$ cat src/rtl/core_pkg.sv
// Shared definitions for the branch unit.
// Holds the opcode-class and PC-source encodings, the funct3 values of the
// conditional branches, the ALU flag bit positions and the class decoder.
package core_pkg;

  typedef enum logic [1:0] {
    CLS_NONE = 2'd0,
    CLS_BR   = 2'd1,
    CLS_JAL  = 2'd2,
    CLS_JALR = 2'd3
  } op_class_t;

  typedef enum logic [1:0] {
    PC_SEQ     = 2'b00,
    PC_TGT     = 2'b01,
    PC_JALR    = 2'b10,
    PC_RESTORE = 2'b11
  } pc_src_t;

  localparam logic [2:0] F3_BEQ  = 3'b000;
  localparam logic [2:0] F3_BNE  = 3'b001;
  localparam logic [2:0] F3_BLT  = 3'b100;
  localparam logic [2:0] F3_BGE  = 3'b101;
  localparam logic [2:0] F3_BLTU = 3'b110;
  localparam logic [2:0] F3_BGEU = 3'b111;

  localparam int FLAG_EQ  = 1;
  localparam int FLAG_LT  = 2;
  localparam int FLAG_LTU = 3;

  // Only bit 6 and bits 3:2 of the opcode separate the control-flow classes.
  // funct3 010/011 are not branch encodings, so they fall back to NONE.
  function automatic op_class_t decode_class(input logic [6:0] op,
                                             input logic [2:0] f3);
    op_class_t cls;
    if (!op[6]) begin
      cls = CLS_NONE;
    end else begin
      case (op[3:2])
        2'b01:   cls = CLS_JALR;
        2'b11:   cls = CLS_JAL;
        default: cls = (f3[2:1] == 2'b01) ? CLS_NONE : CLS_BR;
      endcase
    end
    return cls;
  endfunction

endpackage

$ cat src/rtl/sat_counter_bank.sv
// Branch history table: an array of saturating up/down counters.
// Ports:
//   i_clk, i_reset   clock and synchronous active-high reset (loads INIT_CTR)
//   i_rd_idx         combinational read index
//   o_rd_ctr         counter value at i_rd_idx (pre-update, no bypass)
//   i_upd_en         apply an update this cycle
//   i_upd_inc        1 = increment toward max, 0 = decrement toward zero
//   i_upd_idx        index of the counter being updated
module sat_counter_bank #(
  parameter int ENTRIES  = 64,
  parameter int CTR_BITS = 2,
  parameter int INIT_CTR = 1,
  localparam int IDX_W   = (ENTRIES > 1) ? $clog2(ENTRIES) : 1
) (
  input  logic                i_clk,
  input  logic                i_reset,
  input  logic [IDX_W-1:0]    i_rd_idx,
  output logic [CTR_BITS-1:0] o_rd_ctr,
  input  logic                i_upd_en,
  input  logic                i_upd_inc,
  input  logic [IDX_W-1:0]    i_upd_idx
);

  localparam logic [CTR_BITS-1:0] CTR_MAX  = '1;
  localparam logic [CTR_BITS-1:0] CTR_INIT = CTR_BITS'(INIT_CTR);

  logic [CTR_BITS-1:0] r_ctr [ENTRIES];
  logic [CTR_BITS-1:0] w_upd_cur;

  assign o_rd_ctr  = r_ctr[i_rd_idx];
  assign w_upd_cur = r_ctr[i_upd_idx];

  // Reset wins over an update in the same cycle.
  always_ff @(posedge i_clk) begin
    if (i_reset) begin
      for (int i = 0; i < ENTRIES; i++) begin
        r_ctr[i] <= CTR_INIT;
      end
    end else if (i_upd_en) begin
      if (i_upd_inc) begin
        if (w_upd_cur != CTR_MAX) r_ctr[i_upd_idx] <= w_upd_cur + CTR_BITS'(1);
      end else begin
        if (w_upd_cur != '0) r_ctr[i_upd_idx] <= w_upd_cur - CTR_BITS'(1);
      end
    end
  end

endmodule

$ cat src/rtl/branch_predict_resolve.sv
// Branch unit: BHT direction prediction at fetch, branch/jal/jalr
// resolution at execute, BHT training and saturating statistics.
// Ports:
//   clk, reset        core clock, synchronous active-high reset
//   f_pc              fetch PC; f_pred_taken is its predicted direction
//   e_valid, e_op,
//   e_funct3, e_onzc  execute-stage instruction and ALU flags
//   e_pc              PC of the execute instruction (BHT training index)
//   e_pred_taken      prediction that travelled with the instruction
//   pc_src            PC-source select; mispredict = redirect/flush
//   branch_cnt        resolved conditional branches (saturating)
//   mispred_cnt       mispredicts of any kind (saturating)
module branch_predict_resolve
  import core_pkg::*;
#(
  parameter int XLEN        = 32,
  parameter int BHT_ENTRIES = 64,
  parameter int CTR_BITS    = 2,
  parameter int INIT_CTR    = 1,
  parameter int STAT_W      = 32
) (
  input  logic              clk,
  input  logic              reset,
  input  logic [XLEN-1:0]   f_pc,
  output logic              f_pred_taken,
  input  logic              e_valid,
  input  logic [6:0]        e_op,
  input  logic [2:0]        e_funct3,
  input  logic [3:0]        e_onzc,
  input  logic [XLEN-1:0]   e_pc,
  input  logic              e_pred_taken,
  output logic [1:0]        pc_src,
  output logic              mispredict,
  output logic [STAT_W-1:0] branch_cnt,
  output logic [STAT_W-1:0] mispred_cnt
);

  localparam int IDX_W = (BHT_ENTRIES > 1) ? $clog2(BHT_ENTRIES) : 1;

  logic [IDX_W-1:0]    w_f_idx;
  logic [IDX_W-1:0]    w_e_idx;
  logic [CTR_BITS-1:0] w_f_ctr;
  op_class_t           w_cls;
  logic                w_taken;
  pc_src_t             w_pc_src;
  logic                w_br_valid;
  logic [STAT_W-1:0]   r_branch_cnt;
  logic [STAT_W-1:0]   r_mispred_cnt;
  logic                w_unused_bits;

  function automatic logic [STAT_W-1:0] sat_inc(input logic [STAT_W-1:0] v);
    return (&v) ? v : v + STAT_W'(1);
  endfunction

  assign w_f_idx = f_pc[IDX_W+1:2];
  assign w_e_idx = e_pc[IDX_W+1:2];

  sat_counter_bank #(
    .ENTRIES  (BHT_ENTRIES),
    .CTR_BITS (CTR_BITS),
    .INIT_CTR (INIT_CTR)
  ) u_bht (
    .i_clk     (clk),
    .i_reset   (reset),
    .i_rd_idx  (w_f_idx),
    .o_rd_ctr  (w_f_ctr),
    .i_upd_en  (w_br_valid),
    .i_upd_inc (w_taken),
    .i_upd_idx (w_e_idx)
  );

  assign f_pred_taken = !reset && w_f_ctr[CTR_BITS-1];

  // Execute-stage resolution, all combinational.
  always_comb begin
    w_cls   = decode_class(e_op, e_funct3);
    w_taken = 1'b0;
    case (e_funct3)
      F3_BEQ:  w_taken =  e_onzc[FLAG_EQ];
      F3_BNE:  w_taken = !e_onzc[FLAG_EQ];
      F3_BLT:  w_taken =  e_onzc[FLAG_LT];
      F3_BGE:  w_taken = !e_onzc[FLAG_LT];
      F3_BLTU: w_taken =  e_onzc[FLAG_LTU];
      F3_BGEU: w_taken = !e_onzc[FLAG_LTU];
      default: w_taken = 1'b0;
    endcase

    w_pc_src = PC_SEQ;
    if (e_valid && !reset) begin
      case (w_cls)
        CLS_JALR: w_pc_src = PC_JALR;
        CLS_JAL:  if (!e_pred_taken) w_pc_src = PC_TGT;
        CLS_BR: begin
          if (w_taken && !e_pred_taken)      w_pc_src = PC_TGT;
          else if (!w_taken && e_pred_taken) w_pc_src = PC_RESTORE;
        end
        default: w_pc_src = PC_SEQ;
      endcase
    end
  end

  assign pc_src     = w_pc_src;
  assign mispredict = (w_pc_src != PC_SEQ);
  assign w_br_valid = e_valid && (w_cls == CLS_BR);

  // Statistics, updated on the clock edge that retires the execute slot.
  always_ff @(posedge clk) begin
    if (reset) begin
      r_branch_cnt  <= '0;
      r_mispred_cnt <= '0;
    end else begin
      if (w_br_valid) r_branch_cnt  <= sat_inc(r_branch_cnt);
      if (mispredict) r_mispred_cnt <= sat_inc(r_mispred_cnt);
    end
  end

  assign branch_cnt  = r_branch_cnt;
  assign mispred_cnt = r_mispred_cnt;

  assign w_unused_bits = ^{f_pc[XLEN-1:IDX_W+2], f_pc[1:0],
                           e_pc[XLEN-1:IDX_W+2], e_pc[1:0],
                           e_onzc[0], e_op[5:4], e_op[1:0]};

endmodule

$ cat config.mk
export PLATFORM = ihp-sg13g2
export DESIGN_NAME = branch_predict_resolve
export DESIGN_NICKNAME = d
export VERILOG_FILES = /design/src/rtl/core_pkg.sv /design/src/rtl/sat_counter_bank.sv /design/src/rtl/branch_predict_resolve.sv
export SDC_FILE = /design/constraint.sdc
export NUM_CORES = 1
export LEC_CHECK = 0
export ABC_AREA = 1
export BUFFER_PORTS_ARGS = -buffer_cell sg13g2_buf_4
export CAP_MARGIN = 20
export CORE_ASPECT_RATIO = 0.9
export CORE_MARGIN = 17
export CORE_UTILIZATION = 60
export CTS_CLUSTER_SIZE = 7
export DETAILED_ROUTE_END_ITERATION = 16
export GPL_TIMING_DRIVEN = 1
export PLACE_DENSITY = 0.82
export SLEW_MARGIN = 5
export SYNTH_ARGS = -nofsm -noshare
export SYNTH_HDL_FRONTEND = slang
export SYNTH_HIERARCHICAL = 1
export SYNTH_SLANG_ARGS = --single-unit
$ cat constraint.sdc
create_clock -name clk -period 2.6 [get_ports clk]
set_input_delay 0.13 -clock clk [delete_from_list [all_inputs] [get_ports clk]]
set_output_delay 0.13 -clock clk [all_outputs]
set_load 0.02 [all_outputs]
==> impl_metrics.toml, run 1 <==
[worst_hold_path]
holdPathEnd = "mispred_cnt[28]"
whs_path_depth = 4
min_path_type = "in2reg"
hold_start = "reset"

[worst_setup_path]
crit_path_top_delay_cell = "nand4_1"
crit_path_end_kind = "flop"
r2r_slack_ns = -0.18
rr_startpoint = "mispred_cnt[0]"
critical_path_arrival_ns = 3.03
r2r-end = "mispred_cnt[14]"
path_class = "reg2reg"
crit_fanout = 4
crit_top_cell = "buf_1"
worstRegToRegCells = 29
max_stage_delay_ns = 0.22
start_kind = "flop"
crit_required_ns = 2.85

[floorplan]
well_tap_count = 0
die_area_um2 = 53250
rows = 48
die_x_um = 241.4
num_io_pins = 150
start_util = 0.6186
fp.coreArea_um2 = 37540
die_h_um = 220.6

[sta]
max_freq_mhz = 360.2
fin_worst_skew_ns = 0.009953
drv_fanout = 1
slew_headroom = 0.7614
final.min_clock_period_ns = 2.777
rsz0062_at_grt = "yes"
setup-violations-final = 29
tightestPinTransition_ns = 0.5983
period_share = 1.068
finalHoldViolations = 0
setup_ws_ns = -0.1765
holdWs_ns = 0.04171
drv_slew = 0

[route]
drcViolationCount = 0
ant_nets = 0
drtIter0Drc = 926
totalWireLength_um = 53250
wl_per_cell_um = 23.57
first_pass_iters = 4
drt-vias-per-instance = 5.981
vias = 13512

[placed_design]
io_buffers = 92
post_dp_cell_area_um2 = 25510
gp_congestion = 0.5040
place_hpwl_um = 37440

[power_and_ir_drop]
leakage_nw = 765.7
vdd_drop_max_uv = 6787
pwr_density_cell_nw_per_um2 = 261.2

[final_layout]
drive_gt1_frac = 0.1301
layout_common_cells = "nand2_1 (518), nand3_1 (270), buf_1 (269)"
diodes = 0
ff_latch_area_um2 = 9420
nNetsFinal = 2343
layout_commonest_cell = "nand2_1"
multi_input_area_um2 = 11560
final_area_um2 = 28320
n_fill_cell = 1638
syn_to_final_growth_pct = 21.98

[grt]
grt_use_total = 0.1199
grt-ovfl-total = 0
antenna_found_initial = 0
grt_util_metal3 = 0.1894
grt_pass1_wl_um = 76420
grtUsagemetal2 = 0.2995
busiest_layer = "Metal2"
grt_start_max_net_pins = 17
use_metal4 = 0.003052
first_global_vias = 11902

[status]
status = "complete, but fails checks"
violations = "fanout limit, setup timing"

[cts]
cts_sinks = 192
cts_made_buffers = 49
cts_root_buf = "buf_8"
hold_buffers = 0
insertion_delay_ns = 0.38
tritoncts = "done"
clkTransAtPathRegs_ns = 0.03
cts_buffer_depth = 3
htree_levels = 5

[job]
drv_cap = 0

[synthesis]
synth_area_per_cell_um2 = 13.21
syn_area_um2 = 23220
ys_warn_count = 4
synthCells = 1758
## power by group
group,switching (mW),total (mW),internal [mW]
clock network,0.945,2.77,1.83
registers,0.0290,4.05,4.02
logic,0.399,0.573,0.174
total,1.37,7.40,6.02
## worst max path at each step
| stage | start | to | slack (ns) |
|---|---|---|---|
| after CTS | mispred_cnt[1] | mispred_cnt[19] | 0.007 |
| after floorplan | mispred_cnt[1] | mispred_cnt[4] | 0.40 |
| after global placement | e_pc[2] | u_bht/r_ctr[37][1] | 0.17 |
| final | mispred_cnt[0] | mispred_cnt[14] | -0.18 |
| after detailed placement | branch_cnt[2] | branch_cnt[5] | 0.05 |
| after global routing | mispred_cnt[0] | mispred_cnt[14] | -0.41 |
## timing repair
item | CTS | global route
setup buffers | 0 | 129
endpoints found under the setup margin | 0 | 54
resized for setup | 0 | 84
## flip-flops by register name (all words and copies together), names as in the netlist
register     cells
u_bht/r_ctr    128
branch_cnt      32
mispred_cnt     32
## routing by layer
layer / part of all wire / vias to the layer above / wire [um]
Metal1: - / 6729 / -
Metal2: 0.50 / 6051 / 26670
Metal3: 0.41 / 730 / 21990
Metal4: 0.086 / 2 / 4590
Metal5: 0.000019 / - / 1
## critical path: cells and delay by family, from the launching register on
kind | cells | cell delay (ns)
DFF | 1 | 0.19
buffers and inverters | 19 | 1.37
and+or+nand+nor | 10 | 1.11
## area by class of cell
class / count / share of cell area
clock buffers: 49 / 0.05311
inverters: 110 / 0.02204
multi-input cells: 1321 / 0.4082
flip-flops and latches: 192 / 0.3326
tie cells: 192 / 0.04920
repair buffers: 395 / 0.1348
## per-stage QoR
| stage | worst slack (ns) | cells | setup TNS (ns) | total power, mW | utilization |
|---|---|---|---|---|---|
| 3_3_place_gp | 0.1707 | 2090 | 0 | 4.599 | 0.6796 |
| 4_1_cts | 0.006724 | 2139 | 0 | 7.360 | 0.7197 |
| 6_report | -0.1765 | 2259 | -1.700 | 7.398 | 0.7545 |
| 3_5_place_dp | 0.05140 | 2090 | 0 | 4.615 | 0.6796 |
| 2_1_floorplan | 0.4012 | 1948 | 0 | 4.470 | - |
| 5_1_grt | -0.4061 | 2259 | -13.15 | 7.597 | 0.7545 |
(Power assumes the default switching activity.)
==> run 2: changes to the inputs <==
--- a/config.mk
+++ b/config.mk
@@ -13,8 +13,9 @@
 export CORE_UTILIZATION = 60
 export CTS_CLUSTER_SIZE = 7
 export DETAILED_ROUTE_END_ITERATION = 16
+export GPL_ROUTABILITY_DRIVEN = 0
 export GPL_TIMING_DRIVEN = 1
-export PLACE_DENSITY = 0.82
+export PLACE_DENSITY = 0.91
 export SLEW_MARGIN = 5
 export SYNTH_ARGS = -nofsm -noshare
 export SYNTH_HDL_FRONTEND = slang
==> run 2 against run 1 <==
Compared with the run above:
- the flow still finishes with violations (fanout limit, setup timing)
- clock skew increased by 0.012 ns
- critical endpoint unchanged
- via count rose by 2.6%
- largest power group unchanged
- hold slack better by 0.041 ns
- power decreased by 0.10%
- clock-buffer cell count stayed put
- non-clock buffer count is 18 lower
==> impl_metrics.toml, run 2 (same netlist as run 1, synthesis figures left out) <==
[grt]
grt_start_max_net_pins = 17
grt_use_total = 0.1221
grt-ovfl-total = 0
first_global_vias = 12002
grt_pass1_wl_um = 77720
antenna_found_initial = 1

[sta]
final.min_clock_period_ns = 2.809
finalHoldViolations = 0
drv_fanout = 1
rsz0062_at_grt = "yes"
fin_worst_skew_ns = 0.02150
tightestPinTransition_ns = 0.5030
slew_headroom = 0.7994
drv_slew = 0
max_freq_mhz = 355.9
setup-violations-final = 5
period_share = 1.081
holdWs_ns = 0.08240
setup_ws_ns = -0.2095

[cts]
cts_buffer_depth = 3
htree_levels = 5
insertion_delay_ns = 0.39
clkTransAtPathRegs_ns = 0.03
hold_buffers = 0
tritoncts = "done"
cts_sinks = 192
cts_made_buffers = 49
cts_root_buf = "buf_8"

[route]
vias = 13857
drcViolationCount = 0
wl_per_cell_um = 24.44
ant_nets = 0
totalWireLength_um = 54770
first_pass_iters = 5
drtIter0Drc = 1137
drt-vias-per-instance = 6.183

[power_and_ir_drop]
leakage_nw = 784.1
vdd_drop_max_uv = 6087
finalPower_mw = 7.390
pwr_density_cell_nw_per_um2 = 263.5

[status]
violations = "fanout limit, setup timing"
status = "complete, but fails checks"

[floorplan]
well_tap_count = 0
die_h_um = 220.6
num_io_pins = 150
die_x_um = 241.4
rows = 48
fp.coreArea_um2 = 37540
die_area_um2 = 53250
start_util = 0.6186

[worst_setup_path]
start_kind = "flop"
crit_top_cell = "buf_1"
crit_required_ns = 2.85
path_class = "reg2reg"
crit_fanout = 3
crit_path_end_kind = "flop"
max_stage_delay_ns = 0.22
critical_path_arrival_ns = 3.06
crit_path_top_delay_cell = "nand4_1"

[final_layout]
nNetsFinal = 2325
diodes = 0
largest_register_ffs = 128
largest_register = "u_bht/r_ctr"
drive_gt1_frac = 0.1258
syn_to_final_growth_pct = 20.79
layout_commonest_cell = "nand2_1"
layout_common_cells = "nand2_1 (524), nand3_1 (270), buf_1 (253)"

[job]
drv_cap = 0

[placed_design]
place_hpwl_um = 38090
io_buffers = 92

[worst_hold_path]
min_path_type = "in2reg"
-- run 2: worst paths after layout --
kind,slack (ns),cells past startpoint,startpoint,to
max,-0.21,29,mispred_cnt[2],mispred_cnt[14]
min,0.08,4,reset,u_bht/r_ctr[56][0]
max reg2reg,-0.21,29,mispred_cnt[2],mispred_cnt[14]
min reg2reg,0.30,2,u_bht/r_ctr[55][0],u_bht/r_ctr[55][0]
-- run 2: power breakdown --
group | switching [mW] | internal (mW)
clock | 0.942 | 1.83
combinational | 0.400 | 0.168
sequential | 0.0286 | 4.02
total | 1.37 | 6.02
-- run 2: what timing repair did --
action | in CTS | in global routing
setup endpoints to repair | 14 | 62
pin swaps | 2 | 15
gates resized for setup | 1 | 58
setup buffers | 2 | 90
-- run 2: worst max-delay path, delay by kind of cell, from the launching register on --
family        cells  cell delay [ns]
buf+inv          19             1.39
simple gates     10             1.10
flops             1             0.20
-- run 2: per-layer routing --
metal | part of all wire | wire [um] | vias up | global-route usage
Metal3 | 0.38 | 20880 | 952 | 0.1769
Metal2 | 0.50 | 27610 | 6198 | 0.3226
Metal4 | 0.11 | 6144 | 21 | 0.005773
Metal1 | - | - | 6686 | -
Metal5 | 0.0026 | 142 | - | 0
-- run 2: layout make-up --
type,instances,area [um2]
inverters,110,624.2
flip-flops and latches,192,9420
repair buffers,377,3585
clock buffers,49,1504
fillers,1638,9489
multi-input cells,1321,11520
tie cells,192,1393
-- run 2: per-stage QoR --
stage | instance area, um2 | cells | setup TNS (ns) | setup WS, ns | util
2_1_floorplan | 24600 | 1948 | 0 | 0.4012 | -
3_3_place_gp | 25600 | 2100 | 0 | 0.1657 | 0.6821
3_5_place_dp | 25600 | 2100 | 0 | 0.02748 | 0.6821
4_1_cts | 27130 | 2151 | 0 | 0.01844 | 0.7227
5_1_grt | 28050 | 2241 | -7.779 | -0.3813 | 0.7472
6_report | 28050 | 2241 | -0.4093 | -0.2095 | 0.7472
==> run 3: changes to the inputs <==
--- a/config.mk
+++ b/config.mk
@@ -7,11 +7,12 @@
 export LEC_CHECK = 0
 export ABC_AREA = 1
 export BUFFER_PORTS_ARGS = -buffer_cell sg13g2_buf_4
-export CAP_MARGIN = 20
+export CAP_MARGIN = 5
+export CELL_PAD_IN_SITES_DETAIL_PLACEMENT = 0
+export CELL_PAD_IN_SITES_GLOBAL_PLACEMENT = 1
 export CORE_ASPECT_RATIO = 0.9
 export CORE_MARGIN = 17
-export CORE_UTILIZATION = 60
-export CTS_CLUSTER_SIZE = 7
+export CORE_UTILIZATION = 46
 export DETAILED_ROUTE_END_ITERATION = 16
 export GPL_ROUTABILITY_DRIVEN = 0
 export GPL_TIMING_DRIVEN = 1
==> run 3 against run 2 <==
Compared with the run above:
- the flow still finishes with violations (fanout limit, setup timing)
- final cell count fell by 2.5%
- highest routed layer unchanged
- critical path type unchanged
- design area decreased by 1.1%
- die area grew 26%
- sequential power is essentially flat
- worst setup slack better by 0.20 ns
- largest cell class unchanged
- clock skew is 0.014 ns lower
==> impl_metrics.toml, run 3 (same netlist as run 1, synthesis figures left out) <==
[status]
status = "complete, but fails checks"
violations = "fanout limit, setup timing"

[floorplan]
well_tap_count = 0
die_area_um2 = 66930
die_x_um = 270.8
rows = 55
die_h_um = 247.1
num_io_pins = 150
start_util = 0.4729
fp.coreArea_um2 = 49100

[cts]
htree_levels = 5
tritoncts = "done"
clkTransAtPathRegs_ns = 0.03
cts_made_buffers = 49
cts_sinks = 192
cts_buffer_depth = 3
cts_root_buf = "buf_8"
insertion_delay_ns = 0.38

[placed_design]
io_buffers = 92
place_hpwl_um = 38540
dp.cells = 2097

[power_and_ir_drop]
p_int_mw = 6.030
clock_power_share = 0.377
p_comb_frac = 0.078
p_sw_frac = 0.1881
p_sw_mw = 1.397
finalPower_mw = 7.428
vdd_drop_max_uv = 14670
power_frac_seq = 0.545
pwr_density_cell_nw_per_um2 = 267.9
leakage_nw = 1478

[route]
ant_nets = 0
metal2_length_um = 26020
wl_metal3_um = 22970
drtIter0Drc = 883
vias = 12592
wl_per_cell_um = 23.29
first_pass_iters = 8
dr_wl_metal4_um = 1893
totalWireLength_um = 50890
drcViolationCount = 0
drt-vias-per-instance = 5.763

[worst_setup_path]
critical_path_buf_inv_count = 3
path_class = "reg2reg"
crit_fanout = 5
start_kind = "flop"
crit_required_ns = 2.84
crit_path_end_kind = "flop"
path_cells = "nand3_1, nor3_2, nand4_1, nor3_2, nand4_1, nor3_2, nand4_1, nor3_2, nand4_1, nor3_2, nand4_1, buf_4, buf_1, buf_2, nand3_1, nand2_1, nor2_1"
cp_top_family = "simple AND/OR/NAND/NOR gates"
crit_path_top_delay_cell = "dfrbpq_2"
critical_path_arrival_ns = 2.85
max_stage_delay_ns = 0.20

[grt]
grt_pass1_wl_um = 78690
grt-ovfl-total = 0
antenna_found_initial = 0
grt_start_max_net_pins = 17
first_global_vias = 12080
grt_use_total = 0.09754

[worst_hold_path]
min_path_type = "in2reg"

[final_layout]
layout_common_cells = "nand2_1 (520), nand3_1 (270), tiehi (192)"
final_util = 0.5648
layout_commonest_cell = "nand2_1"
final_cells = 2185
diodes = 0
drive_gt1_frac = 0.1295
syn_to_final_growth_pct = 19.43
n_fill_cell = 2790
largest_register = "u_bht/r_ctr"
largest_register_ffs = 128
nNetsFinal = 2269

[sta]
rsz0062_at_grt = "yes"
drv_slew = 0
slew_headroom = 0.7831
final.min_clock_period_ns = 2.608
setup_ws_ns = -0.007761
fin_worst_skew_ns = 0.007049
period_share = 1.003
tightestPinTransition_ns = 0.5438
tns_ns = -0.007761
setup-violations-final = 1
drv_fanout = 1
max_freq_mhz = 383.5
holdWs_ns = 0.1110
finalHoldViolations = 0

[job]
drv_cap = 0
-- run 3: changes by cell type in the layout (fill, tap and decap cells not counted), sizes merged --
cell	delta
buf	-57
dlygate4sd3	+1
-- run 3: stage by stage --
stage	instance area (um2)	setup WS [ns]
after floorplan	24600	0.4012
after global placement	25690	0.1635
after detailed placement	25690	0.1082
after CTS	27210	0.08869
after global routing	27730	-0.1934
final	27730	-0.007761
-- run 3: final timing paths --
path                      startpoint                  to  slack [ns]  cells past startpoint
hold / removal               e_valid      branch_cnt[27]        0.11                      5
setup reg to reg      mispred_cnt[0]     mispred_cnt[16]      -0.008                     17
hold reg to reg   u_bht/r_ctr[58][1]  u_bht/r_ctr[58][1]        0.29                      2
setup / recovery      mispred_cnt[0]     mispred_cnt[16]      -0.008                     17
-- run 3: worst reg2reg max path: cells and delay by family, from the launching register on --
kind	cells	stage delay (ns)
buffers and inverters	3	0.30
flip-flops	1	0.20
AND/OR/NAND/NOR	14	1.97
-- run 3: area by class of cell --
cell class / instances / area, um2 / area share
sequential: 192 / 9419 / 0.3396
tie: 192 / 1393 / 0.05025
inverter: 110 / 622.3 / 0.02244
multi-input combinational: 1321 / 11470 / 0.4136
timing repair buffer: 321 / 3322 / 0.1198
clock buffer: 49 / 1504 / 0.05424
-- run 3: power by group through the flow --
stage / Clock [mW] / Sequential (mW) / Combinational, mW
4_1_cts: 2.83 / 4.05 / 0.556
3_3_place_gp: 0 / 4.08 / 0.542
2_1_floorplan: 0 / 4.08 / 0.392
3_5_place_dp: 0 / 4.08 / 0.552
6_report: 2.80 / 4.05 / 0.576
5_1_grt: 2.96 / 4.05 / 0.636
-- run 3: what timing repair did --
item,CTS,global route
setup endpoints to repair,0,57
hold endpoints to repair,2,0
setup buffers,0,38
gates resized for setup,0,45
hold buffers,1,0
-- run 3: metal layers --
metal   part of all wire  global-route usage
Metal5          0.000020                   0
Metal3              0.45              0.1627
Metal4             0.037            0.001080
Metal2              0.51              0.2328
